<file path="src/rtl/muldiv_pkg.sv">
// Shared encodings and defaults for the iterative multiply/divide sequencer.
package muldiv_pkg;

  localparam int WIDTH_DEF = 32;

  localparam logic [1:0] OP_UMULL = 2'b00;
  localparam logic [1:0] OP_SMULL = 2'b01;
  localparam logic [1:0] OP_UDIV  = 2'b10;
  localparam logic [1:0] OP_RSVD  = 2'b11;

  typedef enum logic [1:0] {
    IDLE = 2'd0,
    CALC = 2'd1,
    DONE = 2'd2
  } state_t;

endpackage

</file>
<file path="src/rtl/muldiv_dp.sv">
// Operand/accumulator datapath: shift-add multiply, restoring divide, final sign fix.
module muldiv_dp
  import muldiv_pkg::*;
#(
  parameter int WIDTH = WIDTH_DEF
) (
  input  logic               clk,
  input  logic               reset,
  input  logic               load,
  input  logic               step,
  input  logic               finish,
  input  logic [1:0]         op,
  input  logic [WIDTH-1:0]   src_a,
  input  logic [WIDTH-1:0]   src_b,
  output logic [WIDTH-1:0]   result_lo,
  output logic [WIDTH-1:0]   result_hi
);

  logic [1:0]         op_q;
  logic               neg_q;
  logic [2*WIDTH-1:0] a_q;
  logic [WIDTH-1:0]   b_q;
  logic [2*WIDTH-1:0] acc_q;

  logic [2*WIDTH-1:0] a_nx;
  logic [WIDTH-1:0]   b_nx;
  logic [2*WIDTH-1:0] acc_nx;
  logic [2*WIDTH-1:0] prod;
  logic [WIDTH+1:0]   diff;
  logic [WIDTH-1:0]   abs_a;
  logic [WIDTH-1:0]   abs_b;

  always_comb begin
    abs_a  = src_a[WIDTH-1] ? -src_a : src_a;
    abs_b  = src_b[WIDTH-1] ? -src_b : src_b;
    a_nx   = a_q;
    b_nx   = b_q;
    acc_nx = acc_q;
    // Divide: a_q holds the divisor, b_q shifts the dividend out and the quotient in.
    diff   = {1'b0, acc_q[WIDTH-1:0], b_q[WIDTH-1]} - {2'b00, a_q[WIDTH-1:0]};
    if (op_q == OP_UDIV) begin
      b_nx = {b_q[WIDTH-2:0], ~diff[WIDTH+1]};
      if (diff[WIDTH+1])
        acc_nx = {{WIDTH{1'b0}}, acc_q[WIDTH-2:0], b_q[WIDTH-1]};
      else
        acc_nx = {{WIDTH{1'b0}}, diff[WIDTH-1:0]};
    end else begin
      if (b_q[0])
        acc_nx = acc_q + a_q;
      a_nx = a_q << 1;
      b_nx = b_q >> 1;
    end
    prod = neg_q ? -acc_nx : acc_nx;
  end

  always_ff @(posedge clk) begin
    if (reset) begin
      op_q      <= OP_UMULL;
      neg_q     <= 1'b0;
      a_q       <= '0;
      b_q       <= '0;
      acc_q     <= '0;
      result_lo <= '0;
      result_hi <= '0;
    end else if (load) begin
      op_q  <= op;
      acc_q <= '0;
      case (op)
        OP_SMULL: begin
          a_q   <= {{WIDTH{1'b0}}, abs_a};
          b_q   <= abs_b;
          neg_q <= src_a[WIDTH-1] ^ src_b[WIDTH-1];
        end
        OP_UDIV: begin
          a_q   <= {{WIDTH{1'b0}}, src_b};
          b_q   <= src_a;
          neg_q <= 1'b0;
        end
        default: begin
          a_q   <= {{WIDTH{1'b0}}, src_a};
          b_q   <= src_b;
          neg_q <= 1'b0;
        end
      endcase
    end else if (step) begin
      a_q   <= a_nx;
      b_q   <= b_nx;
      acc_q <= acc_nx;
      if (finish) begin
        case (op_q)
          OP_UMULL, OP_SMULL: begin
            result_lo <= prod[WIDTH-1:0];
            result_hi <= prod[2*WIDTH-1:WIDTH];
          end
          OP_UDIV: begin
            result_lo <= b_nx;
            result_hi <= acc_nx[WIDTH-1:0];
          end
          default: begin
            result_lo <= '0;
            result_hi <= '0;
          end
        endcase
      end
    end
  end

endmodule

</file>
<file path="src/rtl/muldiv_seq.sv">
// Start/busy/done sequencer: FSM and iteration counter around muldiv_dp.
// state | meaning
// IDLE  | waiting for Start, results held
// CALC  | one iteration per cycle, WIDTH cycles
// DONE  | one-cycle Done pulse, results valid
module muldiv_seq
  import muldiv_pkg::*;
#(
  parameter int WIDTH = WIDTH_DEF,
  parameter int CNT_W = 5
) (
  input  logic             clk,
  input  logic             reset,
  input  logic             Start,
  input  logic [1:0]       Op,
  input  logic [WIDTH-1:0] SrcA,
  input  logic [WIDTH-1:0] SrcB,
  input  logic             Kill,
  output logic             Busy,
  output logic             Done,
  output logic [WIDTH-1:0] ResultLo,
  output logic [WIDTH-1:0] ResultHi
);

  state_t           state;
  logic [CNT_W-1:0] cnt;
  logic             load;
  logic             step;
  logic             last;

  assign last = (cnt == CNT_W'(WIDTH - 1));
  assign load = (state == IDLE) && Start && !Kill;
  assign step = (state == CALC) && !Kill;

  always_ff @(posedge clk) begin
    if (reset || Kill) begin
      state <= IDLE;
      cnt   <= '0;
      Busy  <= 1'b0;
      Done  <= 1'b0;
    end else begin
      case (state)
        IDLE: begin
          if (Start) begin
            state <= CALC;
            cnt   <= '0;
            Busy  <= 1'b1;
          end
        end
        CALC: begin
          if (last) begin
            state <= DONE;
            Done  <= 1'b1;
          end else begin
            cnt <= cnt + 1'b1;
          end
        end
        DONE: begin
          state <= IDLE;
          Busy  <= 1'b0;
          Done  <= 1'b0;
        end
        default: begin
          state <= IDLE;
          Busy  <= 1'b0;
          Done  <= 1'b0;
        end
      endcase
    end
  end

  muldiv_dp #(.WIDTH(WIDTH)) u_dp (
    .clk       (clk),
    .reset     (reset),
    .load      (load),
    .step      (step),
    .finish    (step && last),
    .op        (Op),
    .src_a     (SrcA),
    .src_b     (SrcB),
    .result_lo (ResultLo),
    .result_hi (ResultHi)
  );

endmodule

</file>
<file path="config.mk">
export PLATFORM = ihp-sg13g2
export DESIGN_NAME = muldiv_seq
export DESIGN_NICKNAME = d
export VERILOG_FILES = /design/src/rtl/muldiv_pkg.sv /design/src/rtl/muldiv_dp.sv /design/src/rtl/muldiv_seq.sv
export SDC_FILE = /design/constraint.sdc
export NUM_CORES = 1
export LEC_CHECK = 0
export ABC_CLOCK_PERIOD_IN_PS = 3200
export BUFFER_PORTS_ARGS = -buffer_cell sg13g2_buf_2
export CELL_PAD_IN_SITES_DETAIL_PLACEMENT = 1
export CELL_PAD_IN_SITES_GLOBAL_PLACEMENT = 1
export CORE_ASPECT_RATIO = 0.5
export CORE_UTILIZATION = 44
export CTS_BUF_LIST = sg13g2_buf_16
export DETAILED_ROUTE_END_ITERATION = 8
export HOLD_SLACK_MARGIN = 0.12
export PLACE_DENSITY = 0.8
export SLEW_MARGIN = 20
export SYNTH_ARGS = -nofsm -noshare
export SYNTH_HDL_FRONTEND = slang
export SYNTH_HIERARCHICAL = 1
export SYNTH_SLANG_ARGS = --single-unit
export TNS_END_PERCENT = 100
</file>
<file path="constraint.sdc">
create_clock -name clk -period 3.2 [get_ports clk]
set_input_delay 0 -clock clk [delete_from_list [all_inputs] [get_ports clk]]
set_output_delay 0 -clock clk [all_outputs]
set_load 0.005 [all_outputs]
</file>
# Word-level counts from Yosys, hierarchy flattened
# Cells that the tools add are included.
[classes]
n_reduce_logical = 18
n_addsub = 6
muxes = 27
eq_ne = 10
bitwise = 5
[op_table]
columns = ["op", "n"]
rows = [
  ["$mux 64", 6],
  ["$pmux 32 s2", 4],
  ["$mux 32", 6],
  ["$add 64x64->64", 1],
  ["$neg 32->32", 2],
  ["$neg 64->64", 1],
  ["$sub 33x32->34", 1],
  ["$mux 5", 2],
  ["$pmux 5 s2", 1],
  ["$ne 2x2->1 const B", 4],
  ["$reduce_and 2->1", 4],
  ["$eq 2x1->1 const B", 3],
  ["$reduce_and 3->1", 2],
  ["$add 5x1->5 const B", 1],
  ["$eq 5x5->1 const B", 1],
  ["$eq 2x2->1 const B", 2],
  ["$logic_and 1x1->1", 4],
  ["$logic_not 2->1", 2],
  ["$mux 2", 2],
  ["$not 1->1", 4],
  ["$pmux 1 s2", 2],
  ["$pmux 2 s2", 1],
  ["$reduce_bool 2->1", 2],
  ["$reduce_or 2->1", 2],
  ["other kinds (4)", 6],
]
[totals]
register_bits = 236
in_bits = 70

# Depth between registers and ports, before layout
# Gate-level depths: netlist of run 1.
[logic_depth]
ltp_word = 6
ltp_mapped = 31
ltp_nobuf = 19

# Modules after synthesis
# Netlist of run 1, hierarchy kept.
[modules_own_cells]
columns = ["module", "instances", "cells_per_inst", "area_each_um2", "seq_area_each_um2"]
rows = [
  ["muldiv_dp", 1, 3970, 47108.6, 11120.5],
  ["muldiv_seq", 1, 49, 812.8, 440.9],
]

# Least setup slack after synthesis of run 1
# Ideal clock, no wire load.
[synth_path]
path_type = "register to register"
from = "reg u_dp.acc_q[11]"
to = "reg u_dp.result_hi[31]"
stages_incl_launch_ff = 29
slack_ns = -0.289
period_less_slack_ns = 3.489
arrival_ns = 3.361
setup_ns = 0.128
path_buffers = 9
cell_sequence = "dfrbpq_1 buf_16 nand2b_2 a221oi_1 nor2_2 buf_8 o21ai_1 and3_1 buf_8 a221oi_1 buf_4 nand2b_2 buf_8 a221oi_1 nand4_1 buf_4 nor3_2 and4_1 buf_8 nand4_1 buf_4 nor3_2 nand4_1 or3_1 buf_4 or2_1 o21ai_1 xor2_1 a21oi_1"
[synth_between]
elab_chain_cells = 6
word_cells_on_any_way = 8
cone_classes = "add/sub (3); mux (5)"
[synth_rtl]
columns = ["item", "line_no", "text"]
rows = [
  ["start, declared", "muldiv_dp.sv:23", "logic [2*WIDTH-1:0] acc_q;"],
  ["start signal, assigned", "muldiv_dp.sv:88", "acc_q <= acc_nx;"],
  ["$add 64x64->64 / $sub 33x32->34 (equally long branches)", "muldiv_dp.sv:49, muldiv_dp.sv:40", ""],
  ["$mux 64 / $mux 32 (equally long branches)", "muldiv_dp.sv:48, muldiv_dp.sv:43", ""],
  ["$mux 64 (*)", "muldiv_dp.sv:41", "if (op_q == OP_UDIV) begin"],
  ["$neg 64->64", "muldiv_dp.sv:53", "prod = neg_q ? -acc_nx : acc_nx;"],
  ["$mux 64", "muldiv_dp.sv:53", ""],
  ["$pmux 32 s2 (*)", "muldiv_dp.sv:90", "case (op_q)"],
  ["end signal, assigned", "muldiv_dp.sv:93", "result_hi <= prod[2*WIDTH-1:WIDTH];"],
  ["end signal, assigned", "muldiv_dp.sv:97", "result_hi <= acc_nx[WIDTH-1:0];"],
  ["end, declared", "muldiv_dp.sv:16", "output logic [WIDTH-1:0] result_hi"],
]
# Mark *: on every way between the ends. The rest lies on a longest branch, timed or not.
# A chain may end at the register's enable or synchronous reset.

# Worst setup path after layout of run 1
[layout_path]
from = "reg u_dp.acc_q[25]"
to = "reg u_dp.result_hi[25]"
# The elaborated chain is that of the path after synthesis.

==> impl_metrics.json, run 1 <==
{
  "drt-initial-drc-count": 5223,
  "vias": 39700,
  "timing.reg2reg.setup_slack_ps": -1090,
  "drive_gt1_share_pct": 12.9,
  "power_frac_clock_pct": 32.4,
  "syn-cell-area_sq_mm": 0.0479,
  "worstHoldEndpoint": "u_dp/b_q[5]",
  "tritoncts_num_sinks": 236,
  "worst_clk_skew_ps": 22.8,
  "count_of_antenna_violating_nets_left_after_detailed_routing": 0,
  "cap_viol_max_count": 0,
  "design.core.area_sq_mm": 0.107,
  "global_route_wire_length_before_repair_um": 284000,
  "finalSetupViolations": 64,
  "failed_checks": "negative setup slack",
  "grt_overflow_total": 0,
  "drv_fanout": 0,
  "number_of_max_slew_violations_in_the_final_report": 0,
  "internal-power_mw": 6.77,
  "yosys_register_bits": 236,
  "globalplace.congestion": 0.596,
  "finalHoldViolCount": 0,
  "power.sequential.fraction_pct": 44.3,
  "worstHoldStart": "SrcB[5]",
  "initial_core_util_pct": 44.6,
  "max_freq_mhz": 233,
  "maximum_number_of_pins_on_one_net_before_global_route_repair": 9,
  "crit_path_end_kind": "flop",
  "worstPathMaxFanout": 5,
  "rsz0062_at_grt": "yes",
  "area_delta_synth_final_pct": 27.9,
  "ys.warnings.count": 4,
  "cts_made_buffers": 39,
  "groute.usage.overall_pct": 18.1,
  "hold_path_class": "in2reg",
  "routed_wl_um": 218000,
  "post_drt_via_cell_ratio": 7.41,
  "cts_max_path_buffers": 3,
  "p_leak_nw": 2520,
  "clk_root_buffer_cell": "sg13g2_buf_16",
  "switchingPower_mw": 2.56,
  "critical_path_arrival_ps": 4440,
  "max-slew-margin-rel_pct": 75.7,
  "outcome": "finished, violations left",
  "peakVddDrop_mv": 7.96,
  "pwr_density_cell_mw_per_mm2": 152,
  "port_buffers": 135,
  "grt_pass1_vias": 35300,
  "crit_type": "reg2reg",
  "fin_total_pwr_mw": 9.33,
  "number_of_detailed_routing_iterations_run_before_antenna_repair": 5,
  "min_period_ps": 4290,
  "period_share_pct": 134,
  "dominantRegCellSynth": "sg13g2_dfrbpq_1",
  "cts-htree-levels": 3,
  "hold-path-cell-count": 5,
  "sequential_to_total_area_share_from_yosys_stat_pct": 24.1,
  "worst_r2r_path_depth": 24,
  "worstReg2RegEnd": "u_dp/result_hi[25]",
  "top_level_ports": 136,
  "detailroute.wirelength.metal4_um": 38800,
  "comb_power_share_pct": 23.2,
  "tritoncts": "done",
  "critical_path.startpoint_type": "flop",
  "dieWidth_um": 502,
  "worstMarginPinSlew_ps": 609,
  "synth_cells": 4019,
  "cts.clk_slew.worst_paths_ps": 30,
  "wl_metal2_um": 92100,
  "hpwl_um": 135000,
  "n_tap_cell": 0,
  "syn_area_per_cell_sq_um": 11.9,
  "synth.lib_cells_used.distinct": 41,
  "wl_per_cell_um": 40.7,
  "sw_frac_of_total_pct": 27.4,
  "preCtsSetupSlack_ps": -509,
  "number_of_rows_created_at_floorplan": 61,
  "design.final.nets": 5421,
  "timing.critical_path.required_ps": 3350,
  "die_ar_sq_mm": 0.135,
  "clk_latency_ps": 300,
  "initial_antenna_violation_count": 0,
  "fill_cell_instance_count_of_the_final_layout": 8225,
  "floorplan.die.height_um": 268,
  "detailroute.wirelength.metal3_um": 85100,
  "drcViolationCount": 0,
  "setup_slack_ps": -1090,
  "reg2reg_from": "u_dp/acc_q[25]"
}
-- power groups by stage --
stage | clock [mW] | combinational (mW) | sequential, mW
2_1_floorplan | 0 | 0.994 | 4.12
3_3_place_gp | 0 | 1.49 | 4.15
3_5_place_dp | 0 | 1.55 | 4.15
4_1_cts | 2.91 | 1.75 | 4.12
5_1_grt | 3.10 | 2.25 | 4.14
6_report | 3.03 | 2.17 | 4.14
-- final cells by class --
| cell class | instances | area [sq um] | share of cell area, % |
|---|---|---|---|
| Clock inverter | 1 | 10.9 | 0.0178 |
| Multi-Input combinational cell | 3169 | 32000 | 52.3 |
| Sequential cell | 236 | 11600 | 19.0 |
| Clock buffer | 41 | 1860 | 3.03 |
| Antenna cell | 1 | 5.44 | 0.00888 |
| Inverter | 98 | 541 | 0.882 |
| Timing Repair Buffer | 1571 | 13500 | 22.0 |
| Tie cell | 236 | 1710 | 2.79 |
-- metrics by stage --
step	hold WS [ps]	setup TNS, ps	util (%)	cell area (sq um)	std cells
after floorplan	161	-521	-	49600	4253
after global placement	236	-8580	50.8	54600	4951
after detailed placement	238	-13650	50.8	54600	4951
after CTS	122	-8030	55.6	59700	5265
after global routing	90.7	-53950	57.0	61300	5352
final	183	-44280	57.0	61300	5353
-- metal layers --
layer | part of all wire (%) | GRT usage (%)
Metal4 | 18 | 3.92
Metal2 | 42 | 43.9
Metal3 | 39 | 26.5
Metal5 | 0.83 | 0.171
-- worst max path at each step --
stage / start / end / slack (ps)
3_3_place_gp: u_dp/a_q[12] / u_dp/result_hi[31] / -380
6_report: u_dp/acc_q[25] / u_dp/result_hi[25] / -1090
3_5_place_dp: u_dp/a_q[12] / u_dp/result_hi[31] / -510
4_1_cts: u_dp/a_q[11] / u_dp/result_hi[31] / -280
5_1_grt: u_dp/acc_q[25] / u_dp/result_hi[25] / -1240
2_1_floorplan: u_dp/acc_q[11] / u_dp/result_hi[31] / -210
-- sequential cells by signal, indices dropped and copies added (netlist names), 2 cells and up --
| name | count |
|---|---|
| cnt | 5 |
| state | 2 |
| u_dp/result_lo | 32 |
| u_dp/acc_q | 64 |
| u_dp/a_q | 64 |
| u_dp/result_hi | 32 |
| u_dp/b_q | 32 |
| u_dp/op_q | 2 |
-- layout by cell type (no fill, tap or decap), types with 97 or more instances in the layout --
master | Yosys | routed
sg13g2_xor2_1 | 104 | 104
sg13g2_nand2_1 | 509 | 475
sg13g2_o21ai_1 | 326 | 326
sg13g2_xnor2_1 | 169 | 169
sg13g2_dfrbpq_1 | 236 | 197
sg13g2_a221oi_1 | 111 | 111
sg13g2_tiehi | 2 | 236
sg13g2_nor2_1 | 499 | 471
sg13g2_buf_1 | 372 | 1129
sg13g2_a21oi_1 | 408 | 362
sg13g2_buf_2 | 78 | 318
sg13g2_nand3_1 | 108 | 108
sg13g2_and2_1 | 99 | 97
sg13g2_nor3_1 | 135 | 116
-- cell usage after synthesis, types with 18 or more instances --
cell / n / area [sq um]
sg13g2_nor4_1: 47 / 512
sg13g2_dfrbpq_1: 236 / 11600
sg13g2_xor2_1: 104 / 1510
sg13g2_o21ai_1: 326 / 2960
sg13g2_nand3_1: 108 / 980
sg13g2_nor2b_1: 84 / 762
sg13g2_nand3b_1: 33 / 419
sg13g2_a22oi_1: 61 / 662
sg13g2_a21oi_1: 408 / 3700
sg13g2_xnor2_1: 169 / 2450
sg13g2_a21o_1: 53 / 673
sg13g2_nand2_1: 509 / 3690
sg13g2_nor2_1: 499 / 3620
sg13g2_nor3_1: 135 / 1220
sg13g2_or2_1: 59 / 535
sg13g2_and2_1: 99 / 898
sg13g2_nand4_1: 48 / 523
sg13g2_buf_8: 20 / 472
sg13g2_or4_1: 25 / 363
sg13g2_and3_1: 30 / 381
sg13g2_buf_4: 41 / 595
sg13g2_mux2_1: 97 / 1760
sg13g2_buf_1: 372 / 2700
sg13g2_nand2b_1: 85 / 771
sg13g2_a221oi_1: 111 / 1610
sg13g2_or3_1: 24 / 305
sg13g2_inv_1: 96 / 523
sg13g2_and4_1: 18 / 261
sg13g2_buf_2: 78 / 708
-- logic make-up after synthesis --
logic type | count (synthesis) | share of synthesized area (%)
AO/OA/AOI/OAI | 960 | 20.1
XOR/XNOR | 273 | 8.27
buffers and inverters | 612 | 10.7
flip-flops | 236 | 24.1
multiplexers | 97 | 3.67
other | 2 | 0.0303
AND/OR/NAND/NOR | 1839 | 33.1
-- what timing repair did --
action                                  4_1_cts  5_1_grt
setup buffers                               261      140
cloned                                        0        0
hold buffers                                 37        0
pin swaps                                   220      205
endpoints found under the hold margin        47        0
resized for setup                           203      175
endpoints found under the setup margin       47       78
-- worst max-delay path, stage by stage (launching register included) --
cell and delay (ps):
sg13g2_dfrbpq_2 210, sg13g2_or2_1 160, sg13g2_a221oi_1 300, sg13g2_a221oi_1 160, sg13g2_buf_2 140, sg13g2_nor3_2 120
sg13g2_o21ai_1 180, sg13g2_a221oi_1 240, sg13g2_buf_1 130, sg13g2_buf_1 80, sg13g2_nor2_2 80, sg13g2_nor4_1 270
sg13g2_buf_2 160, sg13g2_mux2_1 170, sg13g2_nand3b_1 150, sg13g2_nor4_2 190, sg13g2_nand4_1 230, sg13g2_nor3_2 200
sg13g2_buf_2 140, sg13g2_nand3_1 130, sg13g2_buf_4 120, sg13g2_o21ai_1 140, sg13g2_xor2_1 190, sg13g2_a22oi_1 120
sg13g2_a21oi_1 120
No activity file was read; power rests on OpenSTA's default activity.
==> inputs of run 2 (changes only) <==
CORE_MARGIN = 25   (was default)
==> run 2 against run 1 <==
  * The flow still finishes with violations (negative setup slack)
  * Clock power hardly changed
  * Combinational power down 5%
  * Cell count shrank 2.5%
  * Clock skew hardly changed
  * Via count down 4.9%
  * Sequential power about the same
  * First-iteration DRC count is 17% lower
  * Maximum frequency grew 1.2%
  * Non-clock buffer count fell by 131
  * Routed wire length shrank 6.6%
  * Critical endpoint is now u_dp/result_hi[30]
  * Highest routed layer unchanged
==> impl_metrics.json, run 2 (same netlist as run 1, synthesis figures left out) <==
{
  "outcome": "finished, violations left",
  "failed_checks": "negative setup slack",
  "initial_core_util_pct": 44.6,
  "biggestRegsByFlops": "u_dp/a_q (64), u_dp/acc_q (64)",
  "hpwl_um": 137000,
  "groute.usage.overall_pct": 16.2,
  "count_of_antenna_violating_nets_left_after_detailed_routing": 0,
  "crit_path_end_kind": "flop",
  "post_drt_via_cell_ratio": 7.22,
  "max_freq_mhz": 236,
  "clk_root_buffer_cell": "sg13g2_buf_16",
  "floorplan.die.height_um": 283,
  "worstPathMaxFanout": 5,
  "crit_type": "reg2reg",
  "pwr_density_cell_mw_per_mm2": 154,
  "design.final.nets": 5290,
  "sw_frac_of_total_pct": 26.6,
  "grt_overflow_total": 0,
  "drive_gt1_share_pct": 11.1,
  "tritoncts_num_sinks": 236,
  "globalplace.congestion": 0.587,
  "n_tap_cell": 0,
  "number_of_max_slew_violations_in_the_final_report": 0,
  "initial_antenna_violation_count": 0,
  "dpl-instance-area_sq_mm": 0.0547,
  "peakVddDrop_mv": 9.04,
  "drv_fanout": 0,
  "finalSetupViolations": 61,
  "drcViolationCount": 0,
  "worst_hold_slack_ps": 172,
  "worstMarginPinSlew_ps": 596,
  "setup_slack_ps": -1040,
  "power.sequential.fraction_pct": 44.9,
  "finalInstanceArea_sq_mm": 0.0598,
  "port_buffers": 135,
  "cts.clk_slew.worst_paths_ps": 30,
  "min_period_ps": 4240,
  "area_delta_synth_final_pct": 24.8,
  "critical_path.startpoint_type": "flop",
  "layout.cells.most_common_list": "sg13g2_buf_1 (1053), sg13g2_nand2_1 (486), sg13g2_nor2_1 (478)",
  "hold_path_class": "in2reg",
  "p_leak_nw": 2630,
  "cts-htree-levels": 3,
  "period_share_pct": 133,
  "max-slew-margin-rel_pct": 76.2,
  "cts_max_path_buffers": 3,
  "cts_made_buffers": 39,
  "die_ar_sq_mm": 0.146,
  "design.core.area_sq_mm": 0.107,
  "critical_path_arrival_ps": 4400,
  "wl_per_cell_um": 39.0,
  "internal-power_mw": 6.74,
  "power_frac_clock_pct": 32.6,
  "timing.critical_path.required_ps": 3350,
  "dieWidth_um": 517,
  "switchingPower_mw": 2.45,
  "clk_latency_ps": 290,
  "global_route_wire_length_before_repair_um": 275000,
  "drt-initial-drc-count": 4324,
  "top_level_ports": 136,
  "worst_clk_skew_ps": 23.1,
  "tritoncts": "done",
  "number_of_detailed_routing_iterations_run_before_antenna_repair": 7,
  "grt_pass1_vias": 34400,
  "routed_wl_um": 203000,
  "diodes": 0,
  "fill_cell_instance_count_of_the_final_layout": 8239,
  "comb_power_share_pct": 22.5,
  "vias": 37700,
  "number_of_rows_created_at_floorplan": 61,
  "rsz0062_at_grt": "yes",
  "maximum_number_of_pins_on_one_net_before_global_route_repair": 9,
  "finalHoldViolCount": 0,
  "layout.cells.most_common": "sg13g2_buf_1",
  "cap_viol_max_count": 0
}
run 2: cell types whose count changed in the layout (fill, tap and decap cells not counted), moves of 7 or more:
cell,before,now
sg13g2_nand2_2,35,24
sg13g2_nor2_2,32,25
sg13g2_nor2_1,471,478
sg13g2_dfrbpq_2,39,18
sg13g2_dfrbpq_1,197,218
sg13g2_buf_1,1129,1053
sg13g2_buf_2,318,280
sg13g2_buf_8,62,37
sg13g2_nand2_1,475,486
run 2: worst max-delay path, cell delays in order (launching register included):
cell             delay (ps)
sg13g2_dfrbpq_1         280
sg13g2_nand2b_2         100
sg13g2_a221oi_1         250
sg13g2_a221oi_1         190
sg13g2_buf_1            110
sg13g2_or3_2            230
sg13g2_nor4_2           190
sg13g2_or4_1            190
sg13g2_buf_1            120
sg13g2_nor2_2            80
sg13g2_buf_8            100
sg13g2_buf_8             80
sg13g2_o21ai_1          110
sg13g2_buf_1            110
sg13g2_nand2_2           60
sg13g2_o21ai_1          160
sg13g2_and4_1           240
sg13g2_buf_8            100
sg13g2_buf_1             70
sg13g2_nand4_1          110
sg13g2_buf_2            130
sg13g2_nor3_2           140
sg13g2_nand4_1          190
sg13g2_or3_1            210
sg13g2_o21ai_1          150
sg13g2_xnor2_1          120
sg13g2_a221oi_1         200
sg13g2_nor2_1            90
run 2: metal layers:
metal   global-route usage (%)  wire (um)
Metal2                    39.1      88600
Metal3                    24.1      81200
Metal4                    3.01      31600
Metal5                   0.164       2100
run 2: metrics by stage:
stage               setup slack (ps)  instances  power [mW]  setup TNS, ps  util, %
global placement                -652       4965        5.64         -20020     50.9
floorplan                       -209       4253        5.11           -521        -
CTS                             -396       5209        8.78         -12450     54.9
finish                         -1040       5221        9.19         -39900     55.6
detailed placement              -767       4965        5.71         -27310     50.9
global route                   -1150       5221        9.37         -45950     55.6
run 2: worst paths after layout:
path | slack (ps) | cells after the start | endpoint | start
min reg2reg | 300 | 2 | Done | Done
min | 170 | 5 | u_dp/a_q[18] | SrcA[18]
max reg2reg | -1040 | 27 | u_dp/result_hi[30] | u_dp/acc_q[22]
max | -1040 | 27 | u_dp/result_hi[30] | u_dp/acc_q[22]
run 2: power groups by stage:
| stage | Sequential (mW) | Clock (mW) | Combinational, mW |
|---|---|---|---|
| finish | 4.13 | 3.00 | 2.07 |
| floorplan | 4.12 | 0 | 0.994 |
| global placement | 4.15 | 0 | 1.50 |
| global route | 4.13 | 3.08 | 2.16 |
| detailed placement | 4.15 | 0 | 1.56 |
| CTS | 4.12 | 2.92 | 1.75 |
run 2: what timing repair did:
action                                  in CTS  in global routing
endpoints found under the setup margin      58                 75
pin swaps                                  123                172
resized for setup                          127                129
setup buffers                              168                 79
hold buffers                                43                  0
hold endpoints to repair                    48                  0
run 2: final cells by class:
type	instances	area (sq um)	share of cell area (%)
multi-input cells	3169	31900	53.4
repair buffers	1440	12100	20.3
flip-flops and latches	236	11600	19.4
clock buffers	41	1860	3.11
tie cells	236	1710	2.86
inverters	98	543	0.907
clock inverters	1	10.9	0.0182
==> inputs of run 3 (changes only) <==
MAX_ROUTING_LAYER = Metal4   (was default)
==> run 3 against run 2 <==
  * The flow still finishes with violations (negative setup slack)
  * Critical path type unchanged
  * Critical path depth grew 4
  * Final area grew 0.52%
  * First-iteration DRC count grew 11%
==> impl_metrics.json, run 3 (same netlist as run 1, synthesis figures left out) <==
{
  "worstMarginPinSlew_ps": 612,
  "setup_slack_ps": -1080,
  "drv_fanout": 0,
  "dieWidth_um": 517,
  "n_tap_cell": 0,
  "finalInstanceArea_sq_mm": 0.0601,
  "worstPathMaxFanout": 7,
  "initial_core_util_pct": 44.6,
  "layout.cells.most_common": "sg13g2_buf_1",
  "routed_wl_um": 206000,
  "dp_cells": 4965,
  "finish.cell_count_without_fillers": 5237,
  "cts-htree-levels": 3,
  "hpwl_um": 137000,
  "globalplace.congestion": 0.736,
  "top_level_ports": 136,
  "timing.critical_path.required_ps": 3340,
  "max-slew-margin-rel_pct": 75.6,
  "rsz0062_at_grt": "yes",
  "peakVddDrop_mv": 9.66,
  "count_of_antenna_violating_nets_left_after_detailed_routing": 0,
  "seqCellArea_sq_mm": 0.0116,
  "initial_antenna_violation_count": 0,
  "max_freq_mhz": 234,
  "vias": 38100,
  "floorplan.die.height_um": 283,
  "critical_path.startpoint_type": "flop",
  "p_leak_nw": 2620,
  "finalSetupViolations": 61,
  "footprint_of_the_multi_input_gates_sq_mm": 0.0319,
  "area_delta_synth_final_pct": 25.4,
  "groute.usage.overall_pct": 22.3,
  "wl_per_cell_um": 39.3,
  "period_share_pct": 134,
  "drive_gt1_share_pct": 11.1,
  "failed_checks": "negative setup slack",
  "die_ar_sq_mm": 0.146,
  "layout.cells.most_common_list": "sg13g2_buf_1 (1039), sg13g2_nand2_1 (486), sg13g2_nor2_1 (478)",
  "drcViolationCount": 0,
  "tritoncts": "done",
  "cts.clk_slew.worst_paths_ps": 30,
  "fill_cell_instance_count_of_the_final_layout": 8204,
  "critical-path-top-cell-by-count": "sg13g2_buf_2",
  "tritoncts_num_sinks": 236,
  "critical_path_arrival_ps": 4420,
  "min_period_ps": 4280,
  "grt_overflow_total": 0,
  "clk_latency_ps": 290,
  "cts_max_path_buffers": 3,
  "design.final.nets": 5305,
  "number_of_detailed_routing_iterations_run_before_antenna_repair": 5,
  "dpl-instance-area_sq_mm": 0.0547,
  "cpPeakStageDelay_ps": 220,
  "clk_root_buffer_cell": "sg13g2_buf_16",
  "crit_path_end_kind": "flop",
  "outcome": "finished, violations left",
  "number_of_max_slew_violations_in_the_final_report": 0,
  "biggestRegsByFlops": "u_dp/a_q (64), u_dp/acc_q (64)",
  "drt-initial-drc-count": 4801,
  "worst_clk_skew_ps": 25.8,
  "number_of_rows_created_at_floorplan": 61,
  "hold_path_class": "in2reg",
  "crit_type": "reg2reg",
  "pwr_density_cell_mw_per_mm2": 153,
  "maximum_number_of_pins_on_one_net_before_global_route_repair": 9,
  "finalHoldViolCount": 0,
  "design.core.area_sq_mm": 0.107,
  "preCtsSetupSlack_ps": -767,
  "cap_viol_max_count": 0,
  "cts_made_buffers": 39,
  "grt_pass1_vias": 34700,
  "global_route_wire_length_before_repair_um": 278000,
  "port_buffers": 135,
  "post_drt_via_cell_ratio": 7.27,
  "critical_path.slowest_cell": "sg13g2_and4_1"
}
==> run 3: cell types whose count changed in the layout (fill, tap and decap cells not counted), moves of 2 or more <==
cell / before / now
sg13g2_buf_4: 27 / 23
sg13g2_buf_1: 1053 / 1039
sg13g2_dlygate4sd3_1: 43 / 67
sg13g2_buf_2: 280 / 288
sg13g2_nor3_2: 28 / 26
sg13g2_a21oi_2: 41 / 39
sg13g2_nor3_1: 115 / 117
sg13g2_a21oi_1: 368 / 370
==> run 3: what timing repair did <==
| action | CTS | global route |
|---|---|---|
| hold buffers | 43 | 24 |
| endpoints found under the setup margin | 58 | 78 |
| cloned | 0 | 0 |
| hold endpoints to repair | 48 | 25 |
| pin swaps | 123 | 155 |
| setup buffers | 168 | 74 |
| gates resized for setup | 127 | 131 |
==> run 3: cell type report <==
cell class	instances	area share (%)
Multi-Input combinational cell	3169	53.1
Clock buffer	41	3.09
Inverter	98	0.902
Antenna cell	1	0.00905
Clock inverter	1	0.0181
Timing Repair Buffer	1455	20.8
Tie cell	236	2.85
Sequential cell	236	19.3
==> run 3: worst max-delay path: cells and delay by family (launching register included) <==
kind | cells | cell delay, ps
flops | 1 | 180
buf+inv | 14 | 1490
compound gates | 7 | 920
simple gates | 10 | 1540
==> run 3: where the power goes <==
part | switching (mW) | internal, mW
clock | 1.11 | 1.87
sequential | 0.0545 | 4.07
combinational | 1.29 | 0.816
==> run 3: path summary, 6_finish.rpt <==
| check | from | end | slack [ps] | depth (start not counted) |
|---|---|---|---|---|
| worst max-delay path | u_dp/a_q[30] | u_dp/result_hi[26] | -1080 | 31 |
| worst min-delay path | SrcA[22] | u_dp/a_q[22] | 230 | 6 |
| worst max register to register | u_dp/a_q[30] | u_dp/result_hi[26] | -1080 | 31 |
| worst min register to register | u_dp/a_q[58] | u_dp/a_q[59] | 310 | 2 |
==> run 3: metal layers <==
layer	global-route usage (%)	share of wire [%]	up-vias	routed length [um]
Metal5	-	0	-	0
Metal4	2.03	14	0	29500
Metal3	24.5	41	3701	84000
Metal2	40.0	45	18400	92000
Metal1	-	-	16000	-
==> run 3: stage by stage <==
stage          total power [mW]  utilization (%)  hold slack (ps)  TNS (ps)
2_1_floorplan              5.11                -              161      -521
3_3_place_gp               5.64             50.9              238    -20020
3_5_place_dp               5.71             50.9              239    -27310
4_1_cts                    8.78             54.9              121    -12450
5_1_grt                    9.40             55.9              172    -51620
6_report                   9.22             55.9              234    -42530
